File: src/rtl/simple_lc3.sv
// simple_lc3: multi-cycle LC-3 subset core driving one word-addressed memory port.
// Every instruction starts with FETCH/FETCH_W/DECODE/EXEC; memory ops add wait-state pairs.
module simple_lc3 #(
    parameter logic [15:0] RESET_PC = 16'h3000
) (
    input  logic        clock,
    input  logic        reset,
    output logic [15:0] addr,
    output logic [15:0] din,
    input  logic [15:0] dout,
    output logic        rd,
    input  logic        complete
);
    typedef enum logic [3:0] {
        FETCH, FETCH_W, DECODE, EXEC, IND, IND_W, READ, READ_W, STORE, STORE_W
    } state_t;
    state_t      state_q, state_d;
    logic [15:0] pc_q, pc_d, ir_q, ir_d, mar_q, mar_d;
    logic [2:0]  cc_q, cc_d;
    logic [15:0] r_q [8];
    logic        wr_en;
    logic [15:0] wr_val;
    logic [15:0] sr1, sr2, imm5, off6, off9, pc_off9, base_off6;
    assign sr1       = r_q[ir_q[8:6]];
    assign sr2       = r_q[ir_q[2:0]];
    assign imm5      = {{11{ir_q[4]}}, ir_q[4:0]};
    assign off6      = {{10{ir_q[5]}}, ir_q[5:0]};
    assign off9      = {{7{ir_q[8]}}, ir_q[8:0]};
    assign pc_off9   = pc_q + off9;
    assign base_off6 = sr1 + off6;
    assign rd   = state_q != STORE;
    assign din  = state_q == STORE ? r_q[ir_q[11:9]] : 16'h0;
    assign addr = state_q inside {IND, IND_W, READ, READ_W, STORE, STORE_W} ? mar_q : pc_q;
    // CC tracks whatever value is written to the register file this cycle
    assign cc_d = wr_en ? {wr_val[15], wr_val == 16'h0, !wr_val[15] && wr_val != 16'h0} : cc_q;
    always_comb begin
        state_d = state_q;
        pc_d    = pc_q;
        ir_d    = ir_q;
        mar_d   = mar_q;
        wr_en   = 1'b0;
        wr_val  = 16'h0;
        case (state_q)
            FETCH:   state_d = FETCH_W;
            FETCH_W: if (complete) begin
                ir_d    = dout;
                pc_d    = pc_q + 16'd1;
                state_d = DECODE;
            end
            DECODE:  state_d = EXEC;
            EXEC: begin
                state_d = FETCH;
                case (ir_q[15:12])
                    4'b0001: begin wr_en = 1'b1; wr_val = sr1 + (ir_q[5] ? imm5 : sr2); end
                    4'b0101: begin wr_en = 1'b1; wr_val = sr1 & (ir_q[5] ? imm5 : sr2); end
                    4'b1001: begin wr_en = 1'b1; wr_val = ~sr1; end
                    4'b1110: begin wr_en = 1'b1; wr_val = pc_off9; end
                    4'b0000: if (|(ir_q[11:9] & cc_q)) pc_d = pc_off9;
                    4'b1100: pc_d = sr1;
                    4'b0010: begin mar_d = pc_off9;   state_d = READ;  end
                    4'b0110: begin mar_d = base_off6; state_d = READ;  end
                    4'b1010: begin mar_d = pc_off9;   state_d = IND;   end
                    4'b0011: begin mar_d = pc_off9;   state_d = STORE; end
                    4'b0111: begin mar_d = base_off6; state_d = STORE; end
                    4'b1011: begin mar_d = pc_off9;   state_d = IND;   end
                    default: state_d = FETCH;
                endcase
            end
            IND:     state_d = IND_W;
            IND_W:   if (complete) begin
                mar_d   = dout;
                state_d = ir_q[12] ? STORE : READ;
            end
            READ:    state_d = READ_W;
            READ_W:  if (complete) begin
                wr_en   = 1'b1;
                wr_val  = dout;
                state_d = FETCH;
            end
            STORE:   state_d = STORE_W;
            STORE_W: if (complete) state_d = FETCH;
            default: state_d = FETCH;
        endcase
    end
    always_ff @(posedge clock) begin
        if (reset) begin
            state_q <= FETCH;
            pc_q    <= RESET_PC;
            ir_q    <= 16'h0;
            mar_q   <= 16'h0;
            cc_q    <= 3'b010;
            for (int i = 0; i < 8; i++) r_q[i] <= 16'h0;
        end else begin
            state_q <= state_d;
            pc_q    <= pc_d;
            ir_q    <= ir_d;
            mar_q   <= mar_d;
            cc_q    <= cc_d;
            if (wr_en) r_q[ir_q[11:9]] <= wr_val;
        end
    end
endmodule

File: config.mk
export PLATFORM = ihp-sg13g2
export DESIGN_NAME = simple_lc3
export DESIGN_NICKNAME = d
export VERILOG_FILES = /design/src/rtl/simple_lc3.sv
export SDC_FILE = /design/constraint.sdc
export NUM_CORES = 1
export LEC_CHECK = 0
export ABC_CLOCK_PERIOD_IN_PS = 4500
export BUFFER_PORTS_ARGS = -buffer_cell sg13g2_buf_4
export CAP_MARGIN = 20
export CORE_ASPECT_RATIO = 0.7
export CORE_MARGIN = 20
export CORE_UTILIZATION = 60
export CTS_BUF_LIST = sg13g2_buf_4
export CTS_CLUSTER_DIAMETER = 40
export DETAILED_ROUTE_END_ITERATION = 7
export PLACE_DENSITY = 0.77
export SLEW_MARGIN = 15
export SYNTH_ARGS = -nofsm -noshare
export SYNTH_HDL_FRONTEND = slang
export SYNTH_SLANG_ARGS = --single-unit
File: constraint.sdc
create_clock -name clock -period 4.5 [get_ports clock]
set_clock_uncertainty 0.1 [all_clocks]
set_input_delay 0.9 -clock clock [delete_from_list [all_inputs] [get_ports clock]]
set_output_delay 0.9 -clock clock [all_outputs]
set_load 0.02 [all_outputs]
File: ihp-sg13g2_excerpts/config.mk
# Some lines of ihp-sg13g2/config.mk
# The design's config.mk overrides what is set with ?=.
export DONT_USE_CELLS += \
sg13g2_lgcp_1 \
sg13g2_sighold \
sg13g2_slgcp_1 \
sg13g2_dfrbp_2
export MIN_ROUTING_LAYER    ?= Metal2
export MAX_ROUTING_LAYER    ?= Metal5
File: ihp-sg13g2_excerpts/tech.lef
# Some lines of ihp-sg13g2/lef/sg13g2_tech.lef
LAYER Metal2
  TYPE ROUTING ;
  DIRECTION VERTICAL ;
  PITCH 0.48 ;
  WIDTH 0.20 ;
END Metal2
LAYER Metal3
  TYPE ROUTING ;
  DIRECTION HORIZONTAL ;
  PITCH 0.42 ;
  WIDTH 0.20 ;
END Metal3
LAYER Metal4
  TYPE ROUTING ;
  DIRECTION VERTICAL ;
  PITCH 0.48 ;
  WIDTH 0.20 ;
END Metal4
LAYER Metal5
  TYPE ROUTING ;
  DIRECTION HORIZONTAL ;
  PITCH 0.42 ;
  WIDTH 0.20 ;
END Metal5
# Some lines of ihp-sg13g2/lef/sg13g2_stdcell.lef
SITE CoreSite
  CLASS CORE ;
  SIZE 0.48 BY 3.78 ;
END CoreSite
File: ihp-sg13g2_excerpts/setRC.tcl
# Some lines of ihp-sg13g2/setRC.tcl
# kohm/um and pF/um, for estimates until the routed wires are extracted.
set_layer_rc -layer Metal2 -resistance 2.53519E-03 -capacitance 1.69121E-04
set_layer_rc -layer Metal3 -resistance 1.54329E-03 -capacitance 1.82832E-04
set_layer_rc -layer Metal4 -resistance 6.31424E-04 -capacitance 1.66454E-04
set_layer_rc -layer Metal5 -resistance 6.84051E-04 -capacitance 8.57431E-05
set_wire_rc -signal -resistance 2.07259E-03 -capacitance 1.73072E-04
set_wire_rc -clock -resistance 2.48603E-03 -capacitance 1.44812E-04
File: ihp-sg13g2_excerpts/cells.lib
/* Parts of the Liberty data used for synthesis and timing (excerpt, values as in the source). It
   holds, for a selection of cell families, the type with the most total area after synthesis of the
   first run. It also covers part of the worst setup path after layout of the first run. Some of
   that path's arcs have their delay table, in full. Where several tables fit an arc's edges, the
   slowest sets its delay; tables that set no delay on this path are left out. Further tables are
   examples, with their first few index points only. Other cells, attributes and tables are omitted.
   */
/* ihp-sg13g2/lib/sg13g2_stdcell_typ_1p20V_25C.lib */
library (sg13g2_stdcell_typ_1p20V_25C) {
  delay_model : table_lookup;
  capacitive_load_unit (1,pf);
  leakage_power_unit : "1pW";
  time_unit : "1ns";
  voltage_unit : "1V";
  input_threshold_pct_fall : 50;
  input_threshold_pct_rise : 50;
  nom_temperature : 25;
  nom_voltage : 1.2;
  output_threshold_pct_fall : 50;
  output_threshold_pct_rise : 50;
  slew_lower_threshold_pct_fall : 20;
  slew_lower_threshold_pct_rise : 20;
  slew_upper_threshold_pct_fall : 80;
  slew_upper_threshold_pct_rise : 80;
  operating_conditions (sg13g2_stdcell_typ_1p20V_25C) {
    process : 1;
    temperature : 25;
    voltage : 1.2;
  }
  lu_table_template (TIMING_DELAY_7x7ds1) {
    variable_1 : input_net_transition;
    variable_2 : total_output_net_capacitance;
  }
  power_lut_template (passive_POWER_7x1ds1) {
    variable_1 : input_transition_time;
  }
  cell (sg13g2_dfrbpq_1) {
    area : 48.9888;
    cell_leakage_power : 510.516;
    pin (Q) {
      direction : "output";
      function : "IQ";
    }
    pin (CLK) {
      direction : "input";
      capacitance : 0.00276968;
      internal_power () {
        rise_power (passive_POWER_7x1ds1) {
          index_1 ("0.0186, 0.0966");
          values ( \
            "0.0110468, 0.0106605" \
          );
        }
      }
    }
    pin (D) {
      direction : "input";
      capacitance : 0.00141962;
    }
    pin (RESET_B) {
      direction : "input";
      capacitance : 0.00508666;
    }
    ff (IQ,IQN) {
      clear : "RESET_B'";
      clocked_on : "CLK";
      next_state : "D";
    }
  }
  cell (sg13g2_mux2_2) {
    area : 19.9584;
    pin (X) {
      direction : "output";
      function : "(!S*A0)+(S*A1)";
      timing () {
        related_pin : "S";
        timing_sense : negative_unate;
        timing_type : combinational;
        when : "(A0 * !A1)";
        cell_fall (TIMING_DELAY_7x7ds1) {
          index_1 ("0.0186, 0.0966, 0.174, 0.3294, 0.6408, 1.263, 2.5074");
          index_2 ("0.001, 0.0468, 0.078, 0.1296, 0.216, 0.36, 0.6");
          values ( \
            "0.15996, 0.238554, 0.27659, 0.335951, 0.43254, 0.592519, 0.858846", \
            "0.193317, 0.272163, 0.310003, 0.369416, 0.466192, 0.626262, 0.892759", \
            "0.214624, 0.293276, 0.331283, 0.390525, 0.48729, 0.647503, 0.913652", \
            "0.245266, 0.323874, 0.36169, 0.42102, 0.517797, 0.677954, 0.944068", \
            "0.28999, 0.36845, 0.406695, 0.465923, 0.56268, 0.722743, 0.98889", \
            "0.352524, 0.431608, 0.469421, 0.528779, 0.62552, 0.785975, 1.05203", \
            "0.437078, 0.517357, 0.555379, 0.61486, 0.71183, 0.872073, 1.13843" \
          );
        }
      }
    }
    pin (A0) {
      direction : "input";
      capacitance : 0.00277208;
    }
    pin (A1) {
      direction : "input";
      capacitance : 0.00287527;
    }
    pin (S) {
      direction : "input";
      capacitance : 0.00504218;
    }
  }
  cell (sg13g2_mux4_1) {
    area : 38.1024;
    cell_leakage_power : 464.975;
    pin (X) {
      direction : "output";
      function : "(A0*(!S0*!S1))+(A1*(S0*!S1))+(A2*(!S0*S1))+(A3*(S0*S1))";
    }
    pin (A0) {
      direction : "input";
      capacitance : 0.0027824;
    }
    pin (A1) {
      direction : "input";
      capacitance : 0.00275974;
    }
    pin (A2) {
      direction : "input";
      capacitance : 0.00278105;
    }
    pin (A3) {
      direction : "input";
      capacitance : 0.00284281;
    }
    pin (S0) {
      direction : "input";
      capacitance : 0.00824878;
    }
    pin (S1) {
      direction : "input";
      capacitance : 0.00501805;
    }
  }
  cell (sg13g2_nand2_1) {
    area : 7.2576;
    cell_leakage_power : 81.2456;
    pin (Y) {
      direction : "output";
      function : "!(A*B)";
    }
    pin (A) {
      direction : "input";
      capacitance : 0.00288593;
    }
    pin (B) {
      direction : "input";
      capacitance : 0.00297812;
    }
  }
  cell (sg13g2_o21ai_1) {
    area : 9.072;
    cell_leakage_power : 126.64;
    pin (Y) {
      direction : "output";
      function : "!((A1+A2)*B1)";
      timing () {
        related_pin : "A2";
        timing_sense : negative_unate;
        timing_type : combinational;
        cell_rise (TIMING_DELAY_7x7ds1) {
          index_1 ("0.0186, 0.0966, 0.174, 0.3294, 0.6408, 1.263, 2.5074");
          index_2 ("0.001, 0.0234, 0.039, 0.0648, 0.108, 0.18, 0.3");
          values ( \
            "0.0584838, 0.216364, 0.323736, 0.501108, 0.797254, 1.29094, 2.11355", \
            "0.0878974, 0.251992, 0.359716, 0.537206, 0.834034, 1.32767, 2.1505", \
            "0.108542, 0.286795, 0.394957, 0.572486, 0.869307, 1.3633, 2.186", \
            "0.138326, 0.351492, 0.466028, 0.646014, 0.942668, 1.43697, 2.25916", \
            "0.182284, 0.454787, 0.590403, 0.787454, 1.09313, 1.58775, 2.4096", \
            "0.246029, 0.602823, 0.773941, 1.01491, 1.36082, 1.8818, 2.7062", \
            "0.341258, 0.812032, 1.03885, 1.34698, 1.78162, 2.39048, 3.28783" \
          );
        }
      }
    }
    pin (A1) {
      direction : "input";
      capacitance : 0.00337155;
    }
    pin (A2) {
      direction : "input";
      capacitance : 0.0033406;
    }
    pin (B1) {
      direction : "input";
      capacitance : 0.00320963;
    }
  }
}
### The excerpt's cells in the synthesized netlist of the first run

Instances and area:

| cell type | number | total area (um^2) |
|---|---|---|
| dfrbpq_1 | 192 | 9405.8 |
| mux4_1 | 89 | 3391.1 |
| o21ai_1 | 221 | 2004.9 |
| nand2_1 | 187 | 1357.2 |
| mux2_2 | 2 | 39.9 |
| types not in the excerpt (34) | 1175 | 12587.1 |
| all cells | 1866 | 28786.0 |

### Worst setup path after layout of the first run, arc by arc

Extracted parasitics: loads include the wires, and delays are computed at the effective capacitance, not at the whole load.

| launch | value |
|---|---|
| path kind | register to register |
| launch clock arrival | 0.4123 ns |

Arc by arc:

| cell type | pins | edges | wire delay to the input (ns) | slew at the input (ns) | load capacitance (pF) | arc delay (ns) | output arrival (ns) |
|---|---|---|---|---|---|---|---|
| dfrbpq_1 | CLK->Q | rise->rise | 0.0000 | 0.0434 | 0.0766 | 0.3798 | 0.7921 |
| buf_2 | A->X | rise->rise | 0.0030 | 0.3132 | 0.0444 | 0.2210 | 1.0160 |
| buf_1 | A->X | rise->rise | 0.0003 | 0.1040 | 0.0833 | 0.3170 | 1.3334 |
| mux4_1 | S0->X | rise->fall | 0.0012 | 0.3419 | 0.0072 | 0.3215 | 1.6562 |
| o21ai_1 | A2->Y | fall->rise | 0.0000 | 0.0554 | 0.0415 | 0.3572 | 2.0135 |
| nand3_1 | B->Y | rise->fall | 0.0008 | 0.4283 | 0.0212 | 0.3155 | 2.3298 |
| nand4_1 | D->Y | fall->rise | 0.0003 | 0.2519 | 0.0120 | 0.1541 | 2.4842 |
| nand3_1 | B->Y | rise->fall | 0.0002 | 0.1118 | 0.0214 | 0.2158 | 2.7002 |
| a221oi_1 | A2->Y | fall->rise | 0.0003 | 0.2003 | 0.0121 | 0.2763 | 2.9768 |
| a221oi_1 | A2->Y | rise->fall | 0.0001 | 0.2158 | 0.0133 | 0.1872 | 3.1641 |
| a21oi_1 | A1->Y | fall->rise | 0.0002 | 0.1584 | 0.0068 | 0.1223 | 3.2866 |
| mux2_2 | S->X | rise->fall | 0.0001 | 0.0883 | 0.0165 | 0.2163 | 3.5029 |
| nand2_2 | B->Y | fall->rise | 0.0003 | 0.0553 | 0.0066 | 0.0452 | 3.5484 |
| buf_1 | A->X | rise->rise | 0.0000 | 0.0597 | 0.0389 | 0.1762 | 3.7246 |
| mux2_1 | A0->X | rise->rise | 0.0005 | 0.1636 | 0.0037 | 0.1418 | 3.8668 |

| at the end point | value |
|---|---|
| data arrival time | 3.8669 ns |
| data required time | 4.6959 ns |
| slack | 0.8290 ns |

==> metrics.txt, run 1 <==
FF-to-FF setup slack about 0.83 ns; Clock Latency Late Sink around 0.42 ns; Finished Core Util between 60% and 70%; Yosys top cell by area dfrbpq_1; MaxCap Viol Count 0; post-route ant nets 0; RSZ-0062 raised after global routing false; Metal4 Wirelength about 3.9 mm; CTS clk-pin slew, worst paths 0.05 ns; Max FO, Critical Path 8; crit share post-route just over 80%; Worst Hold Class reg -> reg; die width 302 um; PostCTS Resize Cnt 0; via-per-instance ratio between 7 and 8; routability cong. about 0.55; total gr overflow 0; Post-CTS Setup Inserts 0; Syn. warnings 1; CP Data Required Time around 4.7 ns; WL/cell approximately 34 um; Distinct cells, synth 39; final critical-path required period between 3 and 4 ns; worst-margin pin slew between 0.7 and 0.8 ns; Final Hold Vio Count 0; Metal3 Wirelength between 30 and 40 mm; status complete, but fails checks; CTS root buf buf_4; post-route setup TNS 0 ns; crit path launch type flip-flop; WS Path Type reg -> reg; Tapcells 0; Rows 47; Final setup viols 0; TritonCTS clock tree built; pins over their fanout limit 1; number of buffers created by CTS ~50; global-route wire length before repair 106 mm; core area between 40000 and 50000 um^2; wire length on Metal2 ~30 mm; port bufs between 50 and 60; post-synthesis sequential area ratio approximately 33%; Synth Register Bits roughly 190; Die Y-Extent ~220 um; CTS max path bufs 3; Post-Place Setup Slack 0.925 ns; Slew HR a little over 70%; first drt pass iteration count 5; Syn Area/Cell 15.4 um^2; via count between 10000 and 15000; Post-Syn Area 28800 um^2; H-tree levels 5; top_reg_cell synth dfrbpq_1; synth top area cells dfrbpq_1 (33%), mux4_1 (12%), o21ai_1 (7.0%); WP data arrival about 3.9 ns; I/O pins 52; failing checks max-fanout violations; initial antenna violation count 0; gr usage total 13.4%; Nets 2114; filler instances between 2000 and 2500; WL final between 70 and 80 mm; clock net sink count ~190; pwr/cell area 117 nW/um^2; Initial DRC Count approximately 1100; RR Endpoint r_q[7][15]; Starting Density between 60% and 70%; antenna fix cells 0; half-perimeter wire length after placement 56.6 mm; share of layout cells above drive strength 1 5.69%; Critical Path End r_q[7][15]; Die ar. 67400 um^2; DRC 0; final worst slack 0.829 ns; max frequency 0.272 GHz; leakage power 1130 nW; largest net degree at the start of global routing 17; cells after synthesis 1866; Area Growth Syn to Fin 6.04%; CTS Hold Buffers Added 0; area share of the largest cell type after synthesis roughly a third; CP endpoint kind flip-flop; Final Max Tran Viols 0; number of global-route vias before repair roughly 15000; Max VDD drop about 2100 uV; FF-to-FF path depth 14
[critical path, cell delays in order (launching register included)]
cell	delay, ns
dfrbpq_1	0.38
buf_2	0.22
buf_1	0.32
mux4_1	0.32
o21ai_1	0.36
nand3_1	0.32
nand4_1	0.15
nand3_1	0.22
a221oi_1	0.28
a221oi_1	0.19
a21oi_1	0.12
mux2_2	0.22
nand2_2	0.05
buf_1	0.18
mux2_1	0.14
[cells in the mapped netlist (all sizes together) (20+ instances only)]
master  count
nand2     188
a22oi      33
mux2       81
buf       247
a221oi     40
nand2b     85
nor2      111
o21ai     221
nor3       51
dfrbpq    192
a21o       20
nand3      45
and2       39
inv        33
xnor2      47
nand3b     94
mux4       89
a21oi     111
nor2b      29
nor4       21
[worst min path at each step]
stage,from,endpoint,slack [ns],depth (start not counted)
global route,mar_q[11],mar_q[11],0.21,2
global placement,mar_q[11],mar_q[11],0.18,2
CTS,mar_q[11],mar_q[11],0.20,2
detailed placement,mar_q[11],mar_q[11],0.18,2
finish,mar_q[11],mar_q[11],0.20,2
floorplan,mar_q[11],mar_q[11],0.16,2
[logic make-up (layout without fill, tap and decap cells)]
logic type                count (synthesis)  count (layout)  share of synthesized area, %
and+or+nand+nor                         741             741                          23.7
AOI/OAI and AO/OA                       425             425                          14.7
buffers and inverters                   280             316                          9.08
DFF                                     192             192                          32.7
muxes                                   170             170                          16.9
xor gates and xnor gates                 57              57                          2.87
other                                     1             192                        0.0252
[power breakdown]
| group | total [mW] | switching (mW) | internal (mW) |
|---|---|---|---|
| combinational | 0.384 | 0.194 | 0.190 |
| clock | 0.833 | 0.433 | 0.400 |
| sequential | 2.35 | 0.0234 | 2.32 |
| total | 3.56 | 0.650 | 2.91 |
[flip-flops by register name, summed over array words and instances, names as in the netlist, named ones only]
name and count:
state_q 4, cc_q 3, r_q 128, ir_q 16, pc_q 16, mar_q 16
[metrics by stage]
stage	area [um^2]	power (mW)	hold slack, ns	std cells
2_1_floorplan	30200	2.68	0.163	2057
3_3_place_gp	29800	2.74	0.176	2044
3_5_place_dp	29800	2.75	0.183	2044
4_1_cts	30500	3.55	0.199	2093
5_1_grt	30500	3.66	0.210	2093
6_report	30500	3.56	0.198	2093
[final cells by class]
class / instances / area (um^2) / area share (%)
Inverter: 33 / 183 / 0.600
Clock buffer: 49 / 711 / 2.33
Tie cell: 192 / 1390 / 4.56
Sequential cell: 192 / 9410 / 30.8
Timing Repair Buffer: 234 / 2070 / 6.78
Multi-Input combinational cell: 1393 / 16800 / 54.9
[layer usage]
layer / track usage [%] / part of all wire [%]
Metal2: 28.1 / 43
Metal3: 25.3 / 51
Metal4: 0.355 / 5.5
Metal5: 0.113 / 0.71
[layout by cell type, fill, tap and decap left out, types with 9 or more instances in the layout]
master	count
o21ai_1	221
dfrbpq_1	192
tiehi	192
nand2_1	187
buf_1	182
nor2_1	110
a21oi_1	105
buf_4	100
nand3b_1	94
mux4_1	89
nand2b_1	85
mux2_1	79
nor3_1	48
xnor2_1	47
nand3_1	45
a221oi_1	40
and2_1	39
a22oi_1	33
inv_1	31
nor2b_1	29
a21o_1	20
nand4_1	19
or2_1	19
nor4_1	18
and3_1	13
or3_1	10
xor2_1	10
and4_1	9
No activity file was read; power rests on OpenSTA's default activity.
==> run 2, diff against run 1 <==
--- a/config.mk
+++ b/config.mk
@@ -5,16 +5,16 @@
 export SDC_FILE = /design/constraint.sdc
 export NUM_CORES = 1
 export LEC_CHECK = 0
-export ABC_CLOCK_PERIOD_IN_PS = 4500
+export ABC_CLOCK_PERIOD_IN_PS = 3100
 export BUFFER_PORTS_ARGS = -buffer_cell sg13g2_buf_4
 export CAP_MARGIN = 20
 export CORE_ASPECT_RATIO = 0.7
 export CORE_MARGIN = 20
-export CORE_UTILIZATION = 60
+export CORE_UTILIZATION = 59
 export CTS_BUF_LIST = sg13g2_buf_4
 export CTS_CLUSTER_DIAMETER = 40
 export DETAILED_ROUTE_END_ITERATION = 7
-export PLACE_DENSITY = 0.77
+export PLACE_DENSITY = 0.79
 export SLEW_MARGIN = 15
 export SYNTH_ARGS = -nofsm -noshare
 export SYNTH_HDL_FRONTEND = slang
==> constraint.sdc (replaced) <==
create_clock -name clock -period 3.1 [get_ports clock]
set_clock_uncertainty 0.1 [all_clocks]
set_input_delay 0.62 -clock clock [delete_from_list [all_inputs] [get_ports clock]]
set_output_delay 0.62 -clock clock [all_outputs]
set_load 0.02 [all_outputs]
==> metrics.txt, run 2 (same netlist as run 1, synthesis figures left out) <==
Clock Latency Late Sink 0.44 ns (+0.02 ns); half-perimeter wire length after placement 57.4 mm (+1.3%); Worst Hold Class reg -> reg; Pwr Total 5.19 mW (+46%); most common cell after layout, fill and taps aside o21ai_1; Nets 2175 (+2.9%); CP most frequent cell a221oi_1; Final Max Tran Viols 0 (unchanged); MaxCap Viol Count 0 (unchanged); crit path launch type flip-flop; CP top delay family compound AO/OA/AOI/OAI gates; Final setup viols 0 (unchanged); leakage power 1190 nW (+5.3%); commonest cells after routing, fill and taps aside o21ai_1 (221), buf_1 (216), tiehi (192), dfrbpq_1 (189), nand2_1 (187); antenna fix cells 0 (unchanged); port bufs 51 (unchanged); final critical-path required period 2.99 ns (-0.683 ns); worst-path cell chain buf_2 > mux4_1 > a21oi_2 > xnor2_1 > nand4_1 > buf_2 > nor4_2 > a221oi_1 > a221oi_1 > buf_1 > mux2_2 > a221oi_1 > and4_1 > nor3_1; pwr/cell area 167 nW/um^2 (+43%); Slew HR 75.4% (+3.5 points); CP Buf/Inv Count 3 (unchanged); WL/cell 33.1 um (-1.7%); gr usage total 13.3% (-0.088 points); failing checks max-fanout violations; I/O pins 52 (unchanged); initial antenna violation count 0 (unchanged); clock net sink count 192 (unchanged); FF-to-FF setup slack 0.11 ns (-0.72 ns); status complete, but fails checks; number of global-route vias before repair 14600 (+0.19%); CTS Hold Buffers Added 0 (unchanged); largest net degree at the start of global routing 17 (unchanged); filler instances 2395 (+2.5%); register area 9410 um^2 (about the same); post-route ant nets 0 (unchanged); Slowest-stage cell, CP dfrbpq_1; core area 47800 um^2 (+2.9%); final instance area 31100 um^2 (+2.0%); crit share post-route 96.4% (+15 points); via count 15300 (+3.2%); Final Hold Vio Count 0 (unchanged); Starting Density 60.2% (-1.7 points); total gr overflow 0 (unchanged); CTS clk-pin slew, worst paths 0.06 ns (about the same); die width 304 um (+0.73%); pins over their fanout limit 1 (unchanged); max frequency 0.335 GHz (+23%); post-route setup TNS 0 ns (unchanged); global-route wire length before repair 107 mm (+0.51%); WS Path Type reg -> reg; number of buffers created by CTS 49 (unchanged); Max FO, Critical Path 7 (-1); area occupied by multi-input gates 16800 um^2 (+0.32%); share of layout cells above drive strength 1 7.20% (+1.5 points); Initial DRC Count 1140 (+2.2%); H-tree levels 5 (unchanged); CP endpoint kind flip-flop; Area Growth Syn to Fin 8.18%; CP peak stage delay 0.37 ns (about the same); worst-margin pin slew 0.616 ns (-0.0876 ns); max FFs per register 128 (unchanged); DRC 0 (unchanged); first drt pass iteration count 7 (+2); placed inst area 30300 um^2 (+1.6%); TritonCTS clock tree built; via-per-instance ratio 7.12 (+0.30%); Max VDD drop 3730 uV (+74%); Tapcells 0 (unchanged); CP Data Required Time 3.31 ns (-1.39 ns); Die ar. 68300 um^2 (+1.4%); WL final 71.4 mm (+1.2%); WP data arrival 3.20 ns (-0.67 ns); Largest Register r_q; routability cong. 0.561 (+2.7%); Finished Core Util 65.1% (-0.55 points); Rows 48 (+2.1%); CTS root buf buf_4; CTS max path bufs 3 (unchanged); Die Y-Extent 225 um (+0.69%)
## run 2: cell count changes in the layout (fill, tap and decap cells not counted), sizes merged
cell  before  now
buf      283  344
## run 2: area by class of cell
class / instances / share of cell area (%)
multi-input cells: 1393 / 54.0
flip-flops and latches: 192 / 30.2
repair buffers: 295 / 8.44
tie cells: 192 / 4.47
clock buffers: 49 / 2.28
inverters: 33 / 0.588
## run 2: worst register-to-register path: stages, from the launching register on
cell      delay [ns]
dfrbpq_1        0.37
buf_2           0.24
mux4_1          0.35
a21oi_2         0.11
xnor2_1         0.21
nand4_1         0.14
buf_2           0.12
nor4_2          0.17
a221oi_1        0.14
a221oi_1        0.22
buf_1           0.13
mux2_2          0.20
a221oi_1        0.14
and4_1          0.20
nor3_1          0.04
## run 2: final timing paths
check / cells past startpoint / start / endpoint
worst max-delay path: 14 / flip-flop / cc_q[0]
worst max register to register: 14 / flip-flop / cc_q[0]
worst min register to register: 2 / mar_q[5] / mar_q[5]
worst min-delay path: 2 / mar_q[5] / mar_q[5]
## run 2: timing repair
action / CTS / global route
gates cloned: 0 / 0
setup endpoints to repair: 6 / 27
setup buffers: 0 / 11
pin swaps: 0 / 8
resized for setup: 2 / 9
## run 2: layer usage
layer	part of all wire (%)	wire length, um	track usage [%]	vias up
Metal3	48	34000	23.3	911
Metal1	-	-	-	7247
Metal4	6.9	4930	0.381	70
Metal5	1.7	1220	0.492	-
Metal2	44	31200	29.8	7111
## run 2: per-stage QoR
step / hold slack [ns] / cells / setup slack (ns)
6_report: 0.207 / 2154 / 0.112
5_1_grt: 0.215 / 2154 / -0.0294
4_1_cts: 0.203 / 2143 / 0.0245
3_5_place_dp: 0.187 / 2094 / 0.0251
3_3_place_gp: 0.182 / 2094 / 0.155
2_1_floorplan: 0.163 / 2057 / 0.665
## run 2: report_power, final
part	total, mW	switching, mW	internal (mW)
clock	1.22	0.635	0.580
combinational	0.567	0.285	0.282
sequential	3.40	0.0308	3.37
total	5.19	0.951	4.23
==> run 3, diff against run 2 <==
--- a/config.mk
+++ b/config.mk
@@ -10,11 +10,10 @@
 export CAP_MARGIN = 20
 export CORE_ASPECT_RATIO = 0.7
 export CORE_MARGIN = 20
-export CORE_UTILIZATION = 59
-export CTS_BUF_LIST = sg13g2_buf_4
+export CORE_UTILIZATION = 58
 export CTS_CLUSTER_DIAMETER = 40
 export DETAILED_ROUTE_END_ITERATION = 7
-export PLACE_DENSITY = 0.79
+export PLACE_DENSITY = 0.77
 export SLEW_MARGIN = 15
 export SYNTH_ARGS = -nofsm -noshare
 export SYNTH_HDL_FRONTEND = slang
==> metrics.txt, run 3 (same netlist as run 1, synthesis figures left out) <==
status complete, but fails checks; failing checks max-fanout violations; share of layout cells above drive strength 1 7.29% (+0.093 points); commonest cells after routing, fill and taps aside o21ai_1 (221), buf_1 (212), tiehi (192), dfrbpq_1 (190), nand2_1 (186); CTS Hold Buffers Added 0 (unchanged); WS Path Type reg -> reg; pins over their fanout limit 1 (unchanged); CP Data Required Time 3.25 ns (-0.06 ns); gr usage total 13.4% (+0.081 points); WL final 71.9 mm (+0.66%); port bufs 51 (unchanged); core area 48200 um^2 (+0.91%); global-route wire length before repair 109 mm (+1.6%); die width 306 um (+0.75%); Initial DRC Count 948 (-17%); Metal3 Wirelength 35.2 mm (+3.5%); Largest Register r_q; Metal4 Wirelength 3.87 mm (-21%); Max FO, Critical Path 8 (+1); final critical-path required period 3.00 ns (+0.00758 ns); Post-Place Setup Slack -0.0208 ns (-0.0459 ns); leakage power 1190 nW (about the same); post-route ant nets 0 (unchanged); max FFs per register 128 (unchanged); Final Hold Vio Count 0 (unchanged); Final setup viols 0 (unchanged); pwr/cell area 198 nW/um^2 (+19%); H-tree levels 5 (unchanged); final hold slack 0.200 ns (-0.00625 ns); wire length on Metal2 32.0 mm (+2.7%); Starting Density 59.7% (-0.54 points); WP data arrival 3.15 ns (-0.05 ns); Clock Latency Late Sink 0.39 ns (-0.05 ns); first drt pass iteration count 5 (-2); total gr overflow 0 (unchanged); crit share post-route 96.6% (+0.24 points); WL/cell 33.4 um (+0.66%); post-route setup TNS 0 ns (unchanged); Final Max Tran Viols 0 (unchanged); via-per-instance ratio 7.00 (-1.6%); crit path launch type flip-flop; antenna fix cells 0 (unchanged); Rows 48 (unchanged); number of global-route vias before repair 14900 (+2.3%); CTS clk-pin slew, worst paths 0.03 ns (-0.03 ns); Finished Core Util 66.1% (+1.0 points); final worst slack 0.105 ns (-0.00758 ns); half-perimeter wire length after placement 57.6 mm (+0.44%); Nets 2175 (unchanged); CTS root buf buf_8; MaxCap Viol Count 0 (unchanged); Pwr Total 6.33 mW (+22%); I/O pins 52 (unchanged); TritonCTS clock tree built; DRC 0 (unchanged); routability cong. 0.587 (+4.6%); Worst Hold Class reg -> reg; Area Growth Syn to Fin 10.9%; max frequency 0.334 GHz (-0.25%); initial antenna violation count 0 (unchanged); via count 15100 (-1.6%); Die Y-Extent 226 um (+0.71%); Max VDD drop 3900 uV (+4.6%); CP endpoint kind flip-flop; number of buffers created by CTS 49 (unchanged); Die ar. 69300 um^2 (+1.5%); worst-margin pin slew 0.613 ns (-0.00335 ns); clock net sink count 192 (unchanged); Slew HR 75.6% (+0.13 points); CTS max path bufs 3 (unchanged); most common cell after layout, fill and taps aside o21ai_1; Tapcells 0 (unchanged); largest net degree at the start of global routing 17 (unchanged)
-- run 3: cell count changes in the layout (fill, tap and decap cells not counted) --
cell | previous run | this run
nor4_1 | 14 | 16
dfrbpq_2 | 3 | 2
buf_8 | 3 | 34
buf_2 | 21 | 23
nand2_2 | 1 | 2
buf_4 | 104 | 59
nor4_2 | 7 | 5
buf_16 | 0 | 16
dfrbpq_1 | 189 | 190
nand2_1 | 187 | 186
buf_1 | 216 | 212
-- run 3: through the flow --
stage,instances,instance area (um^2)
finish,2154,31900
global route,2154,31900
CTS,2139,31700
detailed placement,2088,30200
global placement,2088,30200
floorplan,2057,30200
-- run 3: worst paths after layout --
| check | from | endpoint | slack, ns | cells after the start |
|---|---|---|---|---|
| max | flip-flop | r_q[7][14] | 0.10 | 15 |
| min | mar_q[11] | mar_q[11] | 0.20 | 2 |
| max reg2reg | flip-flop | r_q[7][14] | 0.10 | 15 |
| min reg2reg | mar_q[11] | mar_q[11] | 0.20 | 2 |
-- run 3: cell type report --
cell class,count,area (um^2)
multi-input combinational,1393,16800
fill,2406,16300
sequential,192,9410
timing repair buffer,295,2630
clock buffer,49,1500
tie,192,1390
inverter,33,183
-- run 3: layer usage --
layer,part of all wire (%),GRT usage [%],vias to the layer above
Metal5,1.0,0.296,-
Metal4,5.4,0.304,47
Metal3,49,24.2,746
Metal2,45,29.4,7036
Metal1,-,-,7258
-- run 3: worst max-delay path, cell delays in order, from the launching register on --
cell	delay (ns)
dfrbpq_2	0.26
buf_4	0.18
buf_4	0.15
mux4_1	0.11
mux2_1	0.24
a22oi_1	0.11
o21ai_1	0.23
nand4_1	0.23
nand3_1	0.14
a221oi_1	0.12
a221oi_1	0.27
buf_1	0.13
mux2_2	0.19
a21oi_2	0.08
buf_1	0.21
o21ai_1	0.11
-- run 3: repair_timing --
action	4_1_cts	5_1_grt
setup buffers	2	15
pin swaps	3	8
cloned	0	0
endpoints found under the setup margin	15	42
gates resized for setup	1	14
-- run 3: power by group --
group / switching (mW) / total (mW) / internal [mW]
Sequential: 0.0299 / 3.42 / 3.39
Clock: 0.802 / 2.34 / 1.53
Combinational: 0.290 / 0.573 / 0.282
Total: 1.12 / 6.33 / 5.20
